## config.mk

```make
export PLATFORM = ihp-sg13g2
export DESIGN_NAME = rng_idx_sampler
export DESIGN_NICKNAME = d
export VERILOG_FILES = /design/src/rtl/rng_pkg.sv /design/src/rtl/idx_reject_cmp.sv /design/src/rtl/rng_idx_sampler.sv
export SDC_FILE = /design/constraint.sdc
export NUM_CORES = 1
export LEC_CHECK = 0
export BUFFER_PORTS_ARGS = -buffer_cell sg13g2_buf_2
export CAP_MARGIN = 0
export CORE_MARGIN = 20
export CORE_UTILIZATION = 55
export CTS_BUF_LIST = sg13g2_buf_4
export DETAILED_ROUTE_END_ITERATION = 7
export GPL_ROUTABILITY_DRIVEN = 0
export PLACE_DENSITY = 0.89
export RECOVER_POWER = 100
export SLEW_MARGIN = 25
export SYNTH_ARGS = -nofsm -noshare
export SYNTH_HDL_FRONTEND = slang
export SYNTH_SLANG_ARGS = --single-unit
```

## constraint.sdc

```tcl
create_clock -name clk -period 2.3 [get_ports clk]
set_input_delay 0.69 -clock clk [delete_from_list [all_inputs] [get_ports clk]]
set_output_delay 0.69 -clock clk [all_outputs]
set_load 0.02 [all_outputs]
```

## src/rtl/rng_pkg.sv

```systemverilog
// Shared constants, state encoding and FIFO word layout for the RNG index sampler path.
package rng_pkg;

  localparam int unsigned R_DEFAULT  = 10163;
  localparam int unsigned H_DAT_W    = 14;
  localparam int unsigned HALF_W     = 16;
  localparam int unsigned SRC_W      = 32;
  localparam int unsigned RNG_DAT_W  = 64;
  localparam int unsigned REJ_W      = 16;
  localparam int unsigned SLOT_A_LSB = 0;
  localparam int unsigned SLOT_B_LSB = 16;

  localparam logic [1:0] ST_IDLE  = 2'd0;
  localparam logic [1:0] ST_FETCH = 2'd1;
  localparam logic [1:0] ST_SPLIT = 2'd2;
  localparam logic [1:0] ST_PUSH  = 2'd3;

  // Layout read by the h0/h1 generators: A in [13:0], B in [29:16], rest zero.
  typedef struct packed {
    logic [RNG_DAT_W-SLOT_B_LSB-H_DAT_W-1:0] pad_hi;
    logic [H_DAT_W-1:0]                      idx_b;
    logic [SLOT_B_LSB-SLOT_A_LSB-H_DAT_W-1:0] pad_lo;
    logic [H_DAT_W-1:0]                      idx_a;
  } rng_word_t;

  function automatic logic [RNG_DAT_W-1:0] pack_pair(input logic [H_DAT_W-1:0] a,
                                                     input logic [H_DAT_W-1:0] b);
    rng_word_t w;
    w       = '0;
    w.idx_a = a;
    w.idx_b = b;
    return w;
  endfunction

endpackage

```

## src/rtl/idx_reject_cmp.sv

```systemverilog
// Candidate acceptance: c < R, plus an optional A==B rejection when
// RNG_SAMPLER_PAIR_DEDUP_EN is defined.
module idx_reject_cmp
  import rng_pkg::*;
#(
  parameter int unsigned R = R_DEFAULT
) (
  input  logic [H_DAT_W-1:0] cand,
  input  logic [H_DAT_W-1:0] slot_a,
  input  logic               dup_chk,
  output logic               accept_c
);

  logic below_r_c;
  assign below_r_c = 32'(cand) < R;

`ifdef RNG_SAMPLER_PAIR_DEDUP_EN
  assign accept_c = below_r_c && !(dup_chk && (cand == slot_a));
`else
  logic unused_dup;
  assign unused_dup = ^{slot_a, dup_chk};
  assign accept_c   = below_r_c;
`endif

endmodule

```

## src/rtl/rng_idx_sampler.sv

```systemverilog
// Rejection-samples 14-bit indices below r from 32-bit entropy words and packs
// pairs into 64-bit RNG FIFO words. Optional pair dedup: RNG_SAMPLER_PAIR_DEDUP_EN.
module rng_idx_sampler
  import rng_pkg::*;
#(
  parameter int unsigned r = R_DEFAULT
) (
  input  logic                 clk,
  input  logic                 rst_b,
  input  logic [1:0]           rng_start,
  input  logic                 fifo_rng_wr,
  input  logic                 src_valid,
  input  logic [SRC_W-1:0]     src_data,
  output logic                 src_ready,
  input  logic                 fifo_full,
  output logic                 fifo_wr_en,
  output logic [RNG_DAT_W-1:0] fifo_dout,
  output logic [REJ_W-1:0]     rej_cnt
);

  logic [1:0]           state_q, state_nxt;
  logic [2*H_DAT_W-1:0] word_q;
  logic                 half_q;
  logic                 slot_q;
  logic                 pend_q;
  logic [H_DAT_W-1:0]   idx_a_q, idx_b_q;

  logic               run_c;
  logic               push_ok_c;
  logic               accept_c;
  logic [H_DAT_W-1:0] cand_c;
  logic               unused_src;

  assign run_c      = |rng_start;
  assign push_ok_c  = fifo_rng_wr && !fifo_full;
  assign cand_c     = half_q ? word_q[2*H_DAT_W-1:H_DAT_W] : word_q[H_DAT_W-1:0];
  assign src_ready  = (state_q == ST_FETCH);
  assign unused_src = ^{src_data[SRC_W-1:HALF_W+H_DAT_W], src_data[HALF_W-1:H_DAT_W]};

  idx_reject_cmp #(.R(r)) u_cmp (
    .cand     (cand_c),
    .slot_a   (idx_a_q),
    .dup_chk  (slot_q),
    .accept_c (accept_c)
  );

  always_ff @(posedge clk) begin
    if (rst_b) state_q <= ST_IDLE;
    else       state_q <= state_nxt;
  end

  always_comb begin
    state_nxt = state_q;
    if (!run_c) begin
      state_nxt = ST_IDLE;
    end else begin
      case (state_q)
        ST_IDLE:  state_nxt = ST_FETCH;
        ST_FETCH: if (src_valid) state_nxt = ST_SPLIT;
        ST_SPLIT: begin
          if (accept_c && slot_q) state_nxt = ST_PUSH;
          else if (half_q)        state_nxt = ST_FETCH;
        end
        ST_PUSH:  if (push_ok_c) state_nxt = pend_q ? ST_SPLIT : ST_FETCH;
        default:  state_nxt = ST_IDLE;
      endcase
    end
  end

  // Pack register, write strobe and reject counter; a stop request discards the partial pack.
  always_ff @(posedge clk) begin
    if (rst_b) begin
      word_q     <= '0;
      half_q     <= 1'b0;
      slot_q     <= 1'b0;
      pend_q     <= 1'b0;
      idx_a_q    <= '0;
      idx_b_q    <= '0;
      fifo_wr_en <= 1'b0;
      fifo_dout  <= '0;
      rej_cnt    <= '0;
    end else begin
      fifo_wr_en <= 1'b0;
      if (!run_c) begin
        word_q  <= '0;
        half_q  <= 1'b0;
        slot_q  <= 1'b0;
        pend_q  <= 1'b0;
        idx_a_q <= '0;
        idx_b_q <= '0;
      end else begin
        case (state_q)
          ST_FETCH: begin
            if (src_valid) begin
              word_q <= {src_data[HALF_W +: H_DAT_W], src_data[0 +: H_DAT_W]};
              half_q <= 1'b0;
            end
          end
          ST_SPLIT: begin
            if (accept_c) begin
              if (slot_q) idx_b_q <= cand_c;
              else        idx_a_q <= cand_c;
              slot_q <= ~slot_q;
            end else if (rej_cnt != {REJ_W{1'b1}}) begin
              rej_cnt <= rej_cnt + REJ_W'(1);
            end
            half_q <= 1'b1;
            pend_q <= accept_c && slot_q && !half_q;
          end
          ST_PUSH: begin
            if (push_ok_c) begin
              fifo_wr_en <= 1'b1;
              fifo_dout  <= pack_pair(idx_a_q, idx_b_q);
              idx_a_q    <= '0;
              idx_b_q    <= '0;
              slot_q     <= 1'b0;
              pend_q     <= 1'b0;
            end
          end
          default: ;
        endcase
      end
    end
  end

endmodule
```

-- Yosys cells after proc, flatten, opt, wreduce, memory -nomap -nowiden
Index checks and enable logic that the tools add are counted.
- bits of input ports: 39
- register bits after elaboration: 106
- logic and storage cells: 67
- output and inout port bits: 82
- magnitude comparators: 1
- reduce and logical (&&, ||, !) cells: 20
- mux-type cells: 21
- bitwise logic cells: 4
- equality and inequality tests: 10
- add/subtract/negate cells: 1
- operators by type and width (operator ; number):
    $mux 14 ; 6
    $pmux 14 s2 ; 2
    $add 16x1->16 const B ; 1
    $ne 16x16->1 const B ; 1
    $lt 14x14->1 const B ; 1
    $reduce_and 4->1 ; 3
    $mux 2 ; 5
    $ne 2x2->1 const B ; 5
    $reduce_and 3->1 ; 3
    $pmux 2 s4 ; 1
    $pmux 1 s2 ; 3
    $reduce_and 2->1 ; 3
    $eq 2x2->1 const B ; 2
    $mux 1 ; 4
    $not 1->1 ; 4
    $reduce_bool 2->1 ; 2
    $reduce_or 2->1 ; 2
    $logic_and 1x1->1 ; 3
    $ne 3x3->1 const B ; 1
    $reduce_or 3->1 ; 1
    $eq 2x1->1 const B ; 1
    $logic_not 1->1 ; 2
    $logic_not 2->1 ; 1

-- Logic depth before layout (Yosys ltp)
Gate-level depths: netlist (run 1).
- depth after elaboration: 5
- depth in mapped cells: 10
- mapped depth without buffers: 6

-- Cells and area by module
From an unflattened synthesis (run 1), not the netlist that was laid out.
- cells, all modules: 595
- area total of the unflattened synthesis: 9449.4 um^2
- modules (own cells, without submodules) (module ; area an instance (um^2) ; instances ; cells an instance):
    rng_idx_sampler ; 9367.7 ; 1 ; 585
    idx_reject_cmp ; 81.6 ; 1 ; 10

-- Worst setup path after synthesis (run 1)
OpenSTA, ideal clock, no wires.
- kind: input port to flip-flop
- start: input port rng_start[0]
- end: register idx_a_q[4]
- arrival: 1.462 ns
- required time: 2.173 ns
- stages: 8
- setup slack: 0.711 ns
- setup time: 0.127 ns
- buffers on the path: 2
- cell sequence: nor2_1 or2_1 buf_1 a21oi_1 buf_2 nand2_1 nand2b_1 o21ai_1
- longest elaborated chain between the ends: 3
- RTL lines (what ; RTL line ; source):
    start: declaration ; rng_idx_sampler.sv:10 ; input logic [1:0] rng_start,
    $reduce_or 2->1 ; rng_idx_sampler.sv:34 ; assign run_c = |rng_start;
    $not 1->1 (no line) ; - ;
    $reduce_or 2->1 (no line) ; - ;
    end signal: assignment ; rng_idx_sampler.sv:102 ; else idx_a_q <= cand_c;
    end: declaration ; rng_idx_sampler.sv:26 ; logic [H_DAT_W-1:0] idx_a_q, idx_b_q;
No other way between the ends.
A chain may end at the register's enable or synchronous reset.

-- Worst setup path in the final report (run 1)
- start: register half_q
- end: register idx_a_q[4]
- longest elaborated chain between the ends: 4
- RTL lines (what ; RTL line ; source):
    start: declaration ; rng_idx_sampler.sv:23 ; logic half_q;
    start signal: assignment ; rng_idx_sampler.sv:74 ; half_q <= 1'b0;
    start signal: assignment ; rng_idx_sampler.sv:86 ; half_q <= 1'b0;
    start signal: assignment ; rng_idx_sampler.sv:96 ; half_q <= 1'b0;
    $mux 14 (*) ; rng_idx_sampler.sv:36 ; assign cand_c = half_q ? word_q[2*H_DAT_W-1:H_DAT_W] : word_q[H_DAT_W-1:0];
    $lt 14x14->1 / $mux 14 (equally long branches) ; idx_reject_cmp.sv:15, rng_idx_sampler.sv:101 ;
    $ne 2x2->1 (no line) / $mux 14 (equally long branches) ; - ;
    $reduce_and 4->1 (no line) / $pmux 14 s2 (equally long branches) ; - ;
Every way passes the cells marked *; elsewhere a longest branch is shown, timed or not. The select of a mux whose other input is x is not followed.

==> impl_metrics.toml, run 1 <==
[placement]
place_worst_setup_slack_ns = 0.2070
port_buffers = 80
placed_cells_incl_taps = 780
dp_hpwl_mm = 14.75

[worst_setup_path]
start_kind = "register"
critical_path.n_buffers_inverters = 3
crit_path_cell_trace = "buf_1 -> nand3b_1 -> a21oi_1 -> or4_2 -> a21oi_1 -> buf_1 -> buf_1 -> nand2b_1 -> o21ai_1"
critical-path-top-delay-family = "buffers and inverters"
critPathMaxStageDelay_ns = 0.29
worst_ep_required_time_ns = 2.46
critPathCaptureType = "register"
worst_path_max_delay_cell = "sg13g2_or4_2"
timing.critical_path.arrival_ns = 1.97
critical_path_class = "reg -> reg"
crit_path_frequent_cell = "sg13g2_buf_1"
rrSetupSlack_ns = 0.48
critical_path.startpoint = "half_q"
crit_path_max_fanout = 8
reg2reg_from = "half_q"

[layout]
finish.cell_count_without_fillers = 803
post-route-util_pct = 66.11
post_route_cells_drive_above_1_share_pct = 7.098
final.fill_count = 866
area.growth.synth_to_final_pct = 16.71
layout.nets = 838
antenna_cells = 0

[clock_tree]
ctsLongestPathBuffers = 2
cts-buffers-inserted = 17
path_clk_slew_ns = 0.05
postCtsSetupBuffers = 0
cts_tree = "built"
clock_tree.root_cell = "sg13g2_buf_4"
cts_hold_buf = 0
worst_skew_pair.late_latency_ns = 0.29
clock_sink_count = 106
htree_levels = 4
postCtsResizedCells = 0

[power]
power.share.sequential_pct = 74.9
switching_power_mw = 0.5211
p_leak_nw = 398.5
cellInternalPower_mw = 2.835
switching_share_pct = 15.52
power.density_cell_area_nw_per_um2 = 300.4
power.share.combinational_pct = 5.4
power.clock.fraction_pct = 19.7
power.ir.vdd_worst_mv = 5.536

[global_routing]
global_route_wire_length_before_repair_mm = 28.02
grt_overflow_total = 0
first_global_vias = 4348
largest_net_degree_at_the_start_of_global_routing = 17
gr-usage-all-layers_pct = 8.273
antenna_violations_before_repair = 0

[yosys]
synth-seq-area-share_pct = 54.24
avgSynthCellArea_um2 = 16.26
synth_cells = 589
synth-warning-count = 1
synth_cell_types = 32
syn_area_um2 = 9575
netlist.area_leader.share_pct = 54.24
synthDominantAreaCellType = "sg13g2_dfrbpq_1"
ys_ff_latch = 106
post_synth_main_area_contributors = "sg13g2_dfrbpq_1 (54%), sg13g2_nand2_1 (12%), sg13g2_a21oi_1 (6.6%)"

[routing]
drt_pre_antenna_iters = 4
drc = 0
antenna_violating_nets_post_route = 0
via_total_after_detailed_routing = 4263
post_drt_wl_per_cell_um = 22.04
vias_per_cell = 5.309
drtIter0Drc = 229
wl_mm = 17.70

[floorplanning]
die-width_um = 171.9
chipHeight_um = 171.9
coreArea_um2 = 16900
effective_utilization_at_floorplan_pct = 56.64
dieArea_um2 = 29560
num_tap_cells = 0
std_cell_rows = 34
top_level_ports = 121

[job]
maxCapViolCount = 0

[timing]
clock-skew-final_ns = 0.005616
hold_slack_ns = 0.2979
drv_fanout = 1
maximum_clock_frequency_mhz = 550.8
rsz0062_at_grt = "no"
final.period_utilization_pct = 78.94
final_setup_violations = 0
fin_ws_ns = 0.4844
worst_slew_pin_slew_ns = 0.3514
fin_crit_ns = 1.816
drv_slew = 0
worst_slew_margin_rel_pct = 85.98
finalSetupTns_ns = 0
hold_viol_final = 0

[worst_hold_path]
timing.hold.worst.class = "reg -> reg"
worstHoldStart = "idx_b_q[9]"

[run_status]
status = "finished, violations left"
failed_checks = "max-fanout violations"
cells in the mapped netlist, drive strengths merged:
cell and n:
nand2 154, dfrbpq 106, buf 78, a21oi 70, o21ai 32, nand3 29, mux2 25, nor2 25
nand2b 17, nor2b 14, nand4 8, and3 4, and4 4, inv 4, nor4 3, or2 3
a21o 2, a221oi 2, nor3 2, or4 2, xnor2 2, nand3b 1, tiehi 1, tielo 1
worst register-to-register path: stages, from the launching register on:
cell             delay, ns
sg13g2_dfrbpq_1       0.25
sg13g2_buf_1          0.22
sg13g2_nand3b_1       0.13
sg13g2_a21oi_1        0.07
sg13g2_or4_2          0.29
sg13g2_a21oi_1        0.21
sg13g2_buf_1          0.20
sg13g2_buf_1          0.17
sg13g2_nand2b_1       0.10
sg13g2_o21ai_1        0.06
state kept, by name, indices dropped and copies added, names as in the netlist:
register / flops
fifo_wr_en: 1
half_q: 1
state_q: 2
idx_a_q: 14
word_q: 28
fifo_dout: 28
slot_q: 1
idx_b_q: 14
pend_q: 1
rej_cnt: 16
power by group through the flow:
stage,clock (mW),combinational [mW],sequential (mW)
6_report,0.660,0.181,2.52
5_1_grt,0.739,0.203,2.51
4_1_cts,0.680,0.175,2.51
3_5_place_dp,0,0.175,2.55
3_3_place_gp,0,0.168,2.55
2_1_floorplan,0,0.144,2.55
cell usage in the layout (no fill, tap or decap), drive strengths merged, types with 8 or more instances in the layout:
master    n
nand2   154
buf     146
dfrbpq  106
tiehi   106
a21oi    70
tielo    36
o21ai    32
nand3    29
nor2     25
mux2     25
nand2b   17
nor2b    14
inv      10
nand4     8
routing by layer:
metal,GRT usage (%),up-vias,wire [µm]
Metal1,-,2290,-
Metal2,21.18,1849,9562
Metal3,12.77,122,7452
Metal4,0.1247,2,658
Metal5,0,-,22
worst paths after layout:
kind           endpoint  cells after the start
max reg2reg  idx_a_q[4]                      9
min reg2reg  idx_b_q[9]                      2
max          idx_a_q[4]                      9
min          idx_b_q[9]                      2
cells by family (layout without fill, tap and decap cells):
kind of cell,Yosys count,in the layout,share of synthesized area (%)
compound gates,106,106,10.23
xor+xnor,2,2,0.3032
buf+inv,82,156,7.466
flops,106,106,54.24
mux,25,25,4.756
other cells,2,142,0.1516
simple gates,266,266,22.85
final cells by class:
| class | instances | area, µm² | area share (%) |
|---|---|---|---|
| clock buffer | 17 | 246.8 | 2.208 |
| clock inverter | 6 | 32.66 | 0.2923 |
| multi-input combinational | 399 | 3652 | 32.68 |
| tie | 142 | 1031 | 9.222 |
| inverter | 4 | 21.77 | 0.1948 |
| sequential | 106 | 5193 | 46.47 |
| timing repair buffer | 129 | 997.9 | 8.930 |
metrics by stage:
step	power, mW	area, µm²
after global placement	2.719	10990
after floorplan	2.692	10590
after global routing	3.454	11170
after detailed placement	2.727	11000
final	3.357	11170
after CTS	3.369	11280
No activity file was read; power rests on OpenSTA's default activity.
==> run 2, diff against run 1 <==
==> constraint.sdc (replaced) <==
create_clock -name clk -period 1.7 [get_ports clk]
set_input_delay 0.51 -clock clk [delete_from_list [all_inputs] [get_ports clk]]
set_output_delay 0.51 -clock clk [all_outputs]
set_load 0.02 [all_outputs]
==> run 2 against run 1 <==
  * The run still ends with max-fanout violations unresolved
  * Total power is 35% higher
  * Flip-flop and latch count stayed put
  * Largest power group unchanged
  * Die area stayed put
  * Global-route usage is 0.061 points higher
  * Sequential share of layout area is 0.26 points lower
  * Largest cell class unchanged
==> impl_metrics.toml, run 2 (synthesized netlist as in run 1, its figures left out) <==
[run_status]
status = "finished, violations left"
failed_checks = "max-fanout violations"

[layout]
layout.nets = 845
antenna_cells = 0
layout.cells.most_common = "sg13g2_nand2_1"
final_cell_area_um2 = 11240
area.growth.synth_to_final_pct = 17.36
most_used_cells_in_the_layout_excluding_fill_and_tap_cells = "sg13g2_nand2_1 (154), sg13g2_dfrbpq_1 (106), sg13g2_tiehi (106)"
post_route_cells_drive_above_1_share_pct = 7.531
biggestRegsByFlops = "fifo_dout x28, word_q x28, rej_cnt x16"

[job]
maxCapViolCount = 0

[floorplanning]
effective_utilization_at_floorplan_pct = 56.64
dieArea_um2 = 29560
chipHeight_um = 171.9
coreArea_um2 = 16900
die-width_um = 171.9
num_tap_cells = 0
std_cell_rows = 34
top_level_ports = 121

[worst_setup_path]
reg2reg_from = "word_q[24]"
r2r_end = "rej_cnt[3]"
timing.critical_path.arrival_ns = 1.77
worst_ep_required_time_ns = 1.88
start_kind = "register"
rrSetupSlack_ns = 0.11
r2r_cells = 7
crit_path_end = "rej_cnt[3]"
critical_path_class = "reg -> reg"
crit_path_max_fanout = 5
critical_path.startpoint = "word_q[24]"
critPathCaptureType = "register"

[power]
cellInternalPower_mw = 3.838
power.density_cell_area_nw_per_um2 = 404.3
switching_share_pct = 15.51
power.share.combinational_pct = 5.5
switching_power_mw = 0.7047
power.share.sequential_pct = 74.9
p_leak_nw = 399.6
power.clock.fraction_pct = 19.6
power.ir.vdd_worst_mv = 6.824
post-layout-total-power_mw = 4.543

[placement]
dp_hpwl_mm = 14.52
port_buffers = 80
place_worst_setup_slack_ns = -0.004659
placed_cell_area_um2 = 11070

[worst_hold_path]
timing.hold.worst.class = "reg -> reg"

[timing]
clock-skew-final_ns = 0.007839
rsz0062_at_grt = "no"
maximum_clock_frequency_mhz = 628.7
hold_slack_ns = 0.2980
worst_slew_pin_slew_ns = 0.3181
fin_ws_ns = 0.1095
finalSetupTns_ns = 0
hold_viol_final = 0
final.period_utilization_pct = 93.56
worst_slew_margin_rel_pct = 87.31
drv_fanout = 1
fin_crit_ns = 1.590
drv_slew = 0
final_setup_violations = 0

[global_routing]
grt_overflow_total = 0
first_global_vias = 4430
antenna_violations_before_repair = 0
gr-usage-all-layers_pct = 8.334
global_route_wire_length_before_repair_mm = 28.03
largest_net_degree_at_the_start_of_global_routing = 17

[routing]
vias_per_cell = 5.257
drt_pre_antenna_iters = 4
drtIter0Drc = 262
post_drt_wl_per_cell_um = 21.91
wl_mm = 17.75
drc = 0
via_total_after_detailed_routing = 4258
antenna_violating_nets_post_route = 0

[clock_tree]
path_clk_slew_ns = 0.05
cts-buffers-inserted = 17
cts_tree = "built"
ctsLongestPathBuffers = 2
htree_levels = 4
clock_tree.root_cell = "sg13g2_buf_4"
worst_skew_pair.late_latency_ns = 0.30
clock_sink_count = 106
cts_hold_buf = 0
run 2: cell types whose count changed in the layout (fill, tap and decap cells not counted), sizes merged:
| cell | change |
|---|---|
| buf | +7 |
run 2: final cells by class:
type                    instances  area (µm²)
clock buffers                  17       246.8
clock inverters                 6       32.66
fillers                       832        5666
inverters                       4       21.77
multi-input cells             399        3656
flip-flops and latches        106        5193
tie cells                     142        1031
repair buffers                136        1056
run 2: repair_timing:
action | 4_1_cts | 5_1_grt
endpoints found under the setup margin | 0 | 16
gates resized for setup | 0 | 1
setup buffers | 0 | 2
run 2: per-stage QoR:
stage | cells | utilization, %
5_1_grt | 810 | 66.48
3_5_place_dp | 785 | 65.48
4_1_cts | 808 | 67.13
2_1_floorplan | 729 | -
6_report | 810 | 66.48
3_3_place_gp | 785 | 65.48
run 2: power groups by stage:
stage	registers [mW]	clock network [mW]	logic, mW
after floorplan	3.45	0	0.194
after global placement	3.45	0	0.232
after detailed placement	3.45	0	0.242
after CTS	3.40	0.916	0.243
after global routing	3.40	1.00	0.279
final	3.40	0.889	0.251
run 2: worst min path at each step:
stage / from / end / slack [ns] / cells past startpoint
floorplan: idx_b_q[6] / idx_b_q[6] / 0.27 / 2
detailed placement: idx_b_q[5] / idx_b_q[5] / 0.29 / 2
global placement: idx_b_q[1] / idx_b_q[1] / 0.28 / 2
CTS: idx_b_q[1] / idx_b_q[1] / 0.30 / 2
global route: idx_b_q[12] / fifo_dout[28] / 0.31 / 2
finish: fifo_dout[27] / fifo_dout[27] / 0.30 / 2
run 2: routing by layer:
layer   GRT usage, %  vias up  wire length [µm]
Metal1             -     2310                 -
Metal2         21.61     1845              9638
Metal3         12.69       99              7596
Metal4       0.06233        4               498
Metal5             0        -                15
run 2: critical path, stage by stage, from the launching register on:
cell             delay [ns]
sg13g2_dfrbpq_1        0.21
sg13g2_nand4_1         0.16
sg13g2_nand3_1         0.12
sg13g2_nand3_1         0.25
sg13g2_nor4_2          0.24
sg13g2_buf_1           0.18
sg13g2_nand4_1         0.15
sg13g2_mux2_1          0.16
==> run 3, diff against run 2 <==
--- a/config.mk
+++ b/config.mk
@@ -5,6 +5,7 @@
 export SDC_FILE = /design/constraint.sdc
 export NUM_CORES = 1
 export LEC_CHECK = 0
+export ABC_CLOCK_PERIOD_IN_PS = 1700
 export BUFFER_PORTS_ARGS = -buffer_cell sg13g2_buf_2
 export CAP_MARGIN = 0
 export CORE_MARGIN = 20
@@ -12,9 +13,8 @@
 export CTS_BUF_LIST = sg13g2_buf_4
 export DETAILED_ROUTE_END_ITERATION = 7
 export GPL_ROUTABILITY_DRIVEN = 0
-export PLACE_DENSITY = 0.89
+export PLACE_DENSITY = 0.82
 export RECOVER_POWER = 100
-export SLEW_MARGIN = 25
 export SYNTH_ARGS = -nofsm -noshare
 export SYNTH_HDL_FRONTEND = slang
 export SYNTH_SLANG_ARGS = --single-unit
==> run 3 against run 2 <==
  * The run still ends with max-fanout violations unresolved
  * Total power grew 0.48%
  * Global-route usage grew 0.088 points
  * Critical endpoint is now idx_b_q[3]
  * Routed wire length grew 0.55%
  * Largest power group unchanged
  * Largest cell class unchanged
  * Critical path depth is the same
  * Fmax grew 3.0%
  * Via count grew 1.0%
  * Highest routed layer unchanged
  * First-iteration DRC count shrank 6.9%
  * Count of clock-buffer cells in the layout is the same
==> impl_metrics.toml, run 3 (synthesized netlist as in run 1, its figures left out) <==
[global_routing]
largest_net_degree_at_the_start_of_global_routing = 17
first_global_vias = 4471
grt_overflow_total = 0
antenna_violations_before_repair = 0
gr-usage-all-layers_pct = 8.422
global_route_wire_length_before_repair_mm = 28.25

[floorplanning]
top_level_ports = 121
num_tap_cells = 0
die-width_um = 171.9
dieArea_um2 = 29560
chipHeight_um = 171.9
coreArea_um2 = 16900
effective_utilization_at_floorplan_pct = 56.64
std_cell_rows = 34

[power]
p_leak_nw = 384.6
post-layout-total-power_mw = 4.565
power.ir.vdd_worst_mv = 6.578
power.density_cell_area_nw_per_um2 = 403.9

[timing]
worst_slew_margin_rel_pct = 85.87
drv_slew = 0
clock-skew-final_ns = 0.009274
final.period_utilization_pct = 90.80
finalSetupTns_ns = 0
hold_viol_final = 0
drv_fanout = 1
rsz0062_at_grt = "no"
maximum_clock_frequency_mhz = 647.8
fin_crit_ns = 1.544
worst_slew_pin_slew_ns = 0.3543
final_setup_violations = 0

[worst_hold_path]
timing.hold.worst.class = "reg -> reg"
holdPathStages = 2
hold_path_end = "idx_b_q[0]"
worstHoldStart = "idx_b_q[0]"

[clock_tree]
cts_hold_buf = 0
clock_tree.root_cell = "sg13g2_buf_4"
path_clk_slew_ns = 0.05
ctsLongestPathBuffers = 2
cts_tree = "built"
clock_sink_count = 106
cts-buffers-inserted = 17
worst_skew_pair.late_latency_ns = 0.30
htree_levels = 4

[layout]
post_route_cells_drive_above_1_share_pct = 8.098
biggestRegsByFlops = "fifo_dout x28, word_q x28, rej_cnt x16"
final.fill_count = 880
finish.cell_count_without_fillers = 815
most_used_cells_in_the_layout_excluding_fill_and_tap_cells = "sg13g2_nand2_1 (154), sg13g2_tiehi (106), sg13g2_dfrbpq_1 (105)"
layout.nets = 850
area.growth.synth_to_final_pct = 18.04
antenna_cells = 0
layout.cells.most_common = "sg13g2_nand2_1"

[worst_setup_path]
r2r_cells = 7
critPathCaptureType = "register"
critPathMaxStageDelay_ns = 0.37
r2r_end = "idx_b_q[3]"
rrSetupSlack_ns = 0.16
worst_ep_required_time_ns = 1.86
crit_path_frequent_cell = "sg13g2_nand3_1"
reg2reg_from = "word_q[24]"
worst_path_max_delay_cell = "sg13g2_o21ai_1"
critical_path_class = "reg -> reg"
crit_path_max_fanout = 7
start_kind = "register"
timing.critical_path.arrival_ns = 1.71
crit_path_cell_trace = "nand4_1 -> nand3_1 -> nand3_1 -> o21ai_1 -> buf_2 -> nand3_1 -> o21ai_1"

[routing]
antenna_violating_nets_post_route = 0
drtIter0Drc = 244
wl_mm = 17.85
drc = 0
via_total_after_detailed_routing = 4301
post_drt_wl_per_cell_um = 21.90
vias_per_cell = 5.277
drt_pre_antenna_iters = 4

[placement]
placed_cells_incl_taps = 792
dp_hpwl_mm = 14.58
port_buffers = 80

[run_status]
failed_checks = "max-fanout violations"
status = "finished, violations left"

[job]
maxCapViolCount = 0
==> run 3: where the power goes <==
| part | switching (mW) | internal [mW] |
|---|---|---|
| clock | 0.529 | 0.377 |
| combinational | 0.180 | 0.0762 |
| sequential | 0.0135 | 3.39 |
| total | 0.722 | 3.84 |
==> run 3: cell type report <==
cell class | count | area, µm² | area share (%)
Sequential cell | 106 | 5195 | 45.96
Timing Repair Buffer | 141 | 1118 | 9.889
Inverter | 4 | 21.77 | 0.1926
Multi-Input combinational cell | 399 | 3658 | 32.36
Tie cell | 142 | 1031 | 9.119
Clock inverter | 6 | 32.66 | 0.2890
Clock buffer | 17 | 246.8 | 2.183
==> run 3: through the flow <==
stage               instance area [µm²]  utilization [%]  setup slack [ns]  hold WS (ns)
CTS                               11430            67.59           0.04906        0.2957
detailed placement                11150            65.94           0.04339        0.2814
finish                            11300            66.86            0.1564        0.2902
global placement                  11150            65.94            0.1191        0.2769
global route                      11300            66.86           0.01235        0.3155
floorplan                         10590                -            0.2915        0.2664
==> run 3: critical path: cells and delay by family, from the launching register on <==
family	cells	cell delay [ns]
flip-flops	1	0.23
buffers and inverters	1	0.20
AO/OA/AOI/OAI	2	0.43
AND/OR/NAND/NOR	4	0.56
==> run 3: worst max path at each step <==
| stage | to | cells past startpoint | slack (ns) | from |
|---|---|---|---|---|
| 6_report | idx_b_q[3] | 7 | 0.16 | word_q[24] |
| 5_1_grt | idx_b_q[12] | 7 | 0.01 | word_q[24] |
| 4_1_cts | rej_cnt[3] | 8 | 0.05 | half_q |
| 3_5_place_dp | idx_a_q[4] | 7 | 0.04 | rng_start[0] |
| 3_3_place_gp | idx_a_q[0] | 7 | 0.12 | rng_start[0] |
| 2_1_floorplan | idx_a_q[4] | 8 | 0.29 | rng_start[0] |
==> run 3: what timing repair did <==
| action | CTS | global route |
|---|---|---|
| resized for setup | 0 | 2 |
| endpoints found under the setup margin | 0 | 20 |
| setup buffers | 0 | 0 |
| hold endpoints to repair | 0 | 0 |
==> run 3: per-layer routing <==
metal	up-vias	routed length, µm	global-route usage (%)
Metal1	2322	-	-
Metal2	1900	9899	21.97
Metal3	75	7656	12.78
Metal4	4	269	0
Metal5	-	21	0
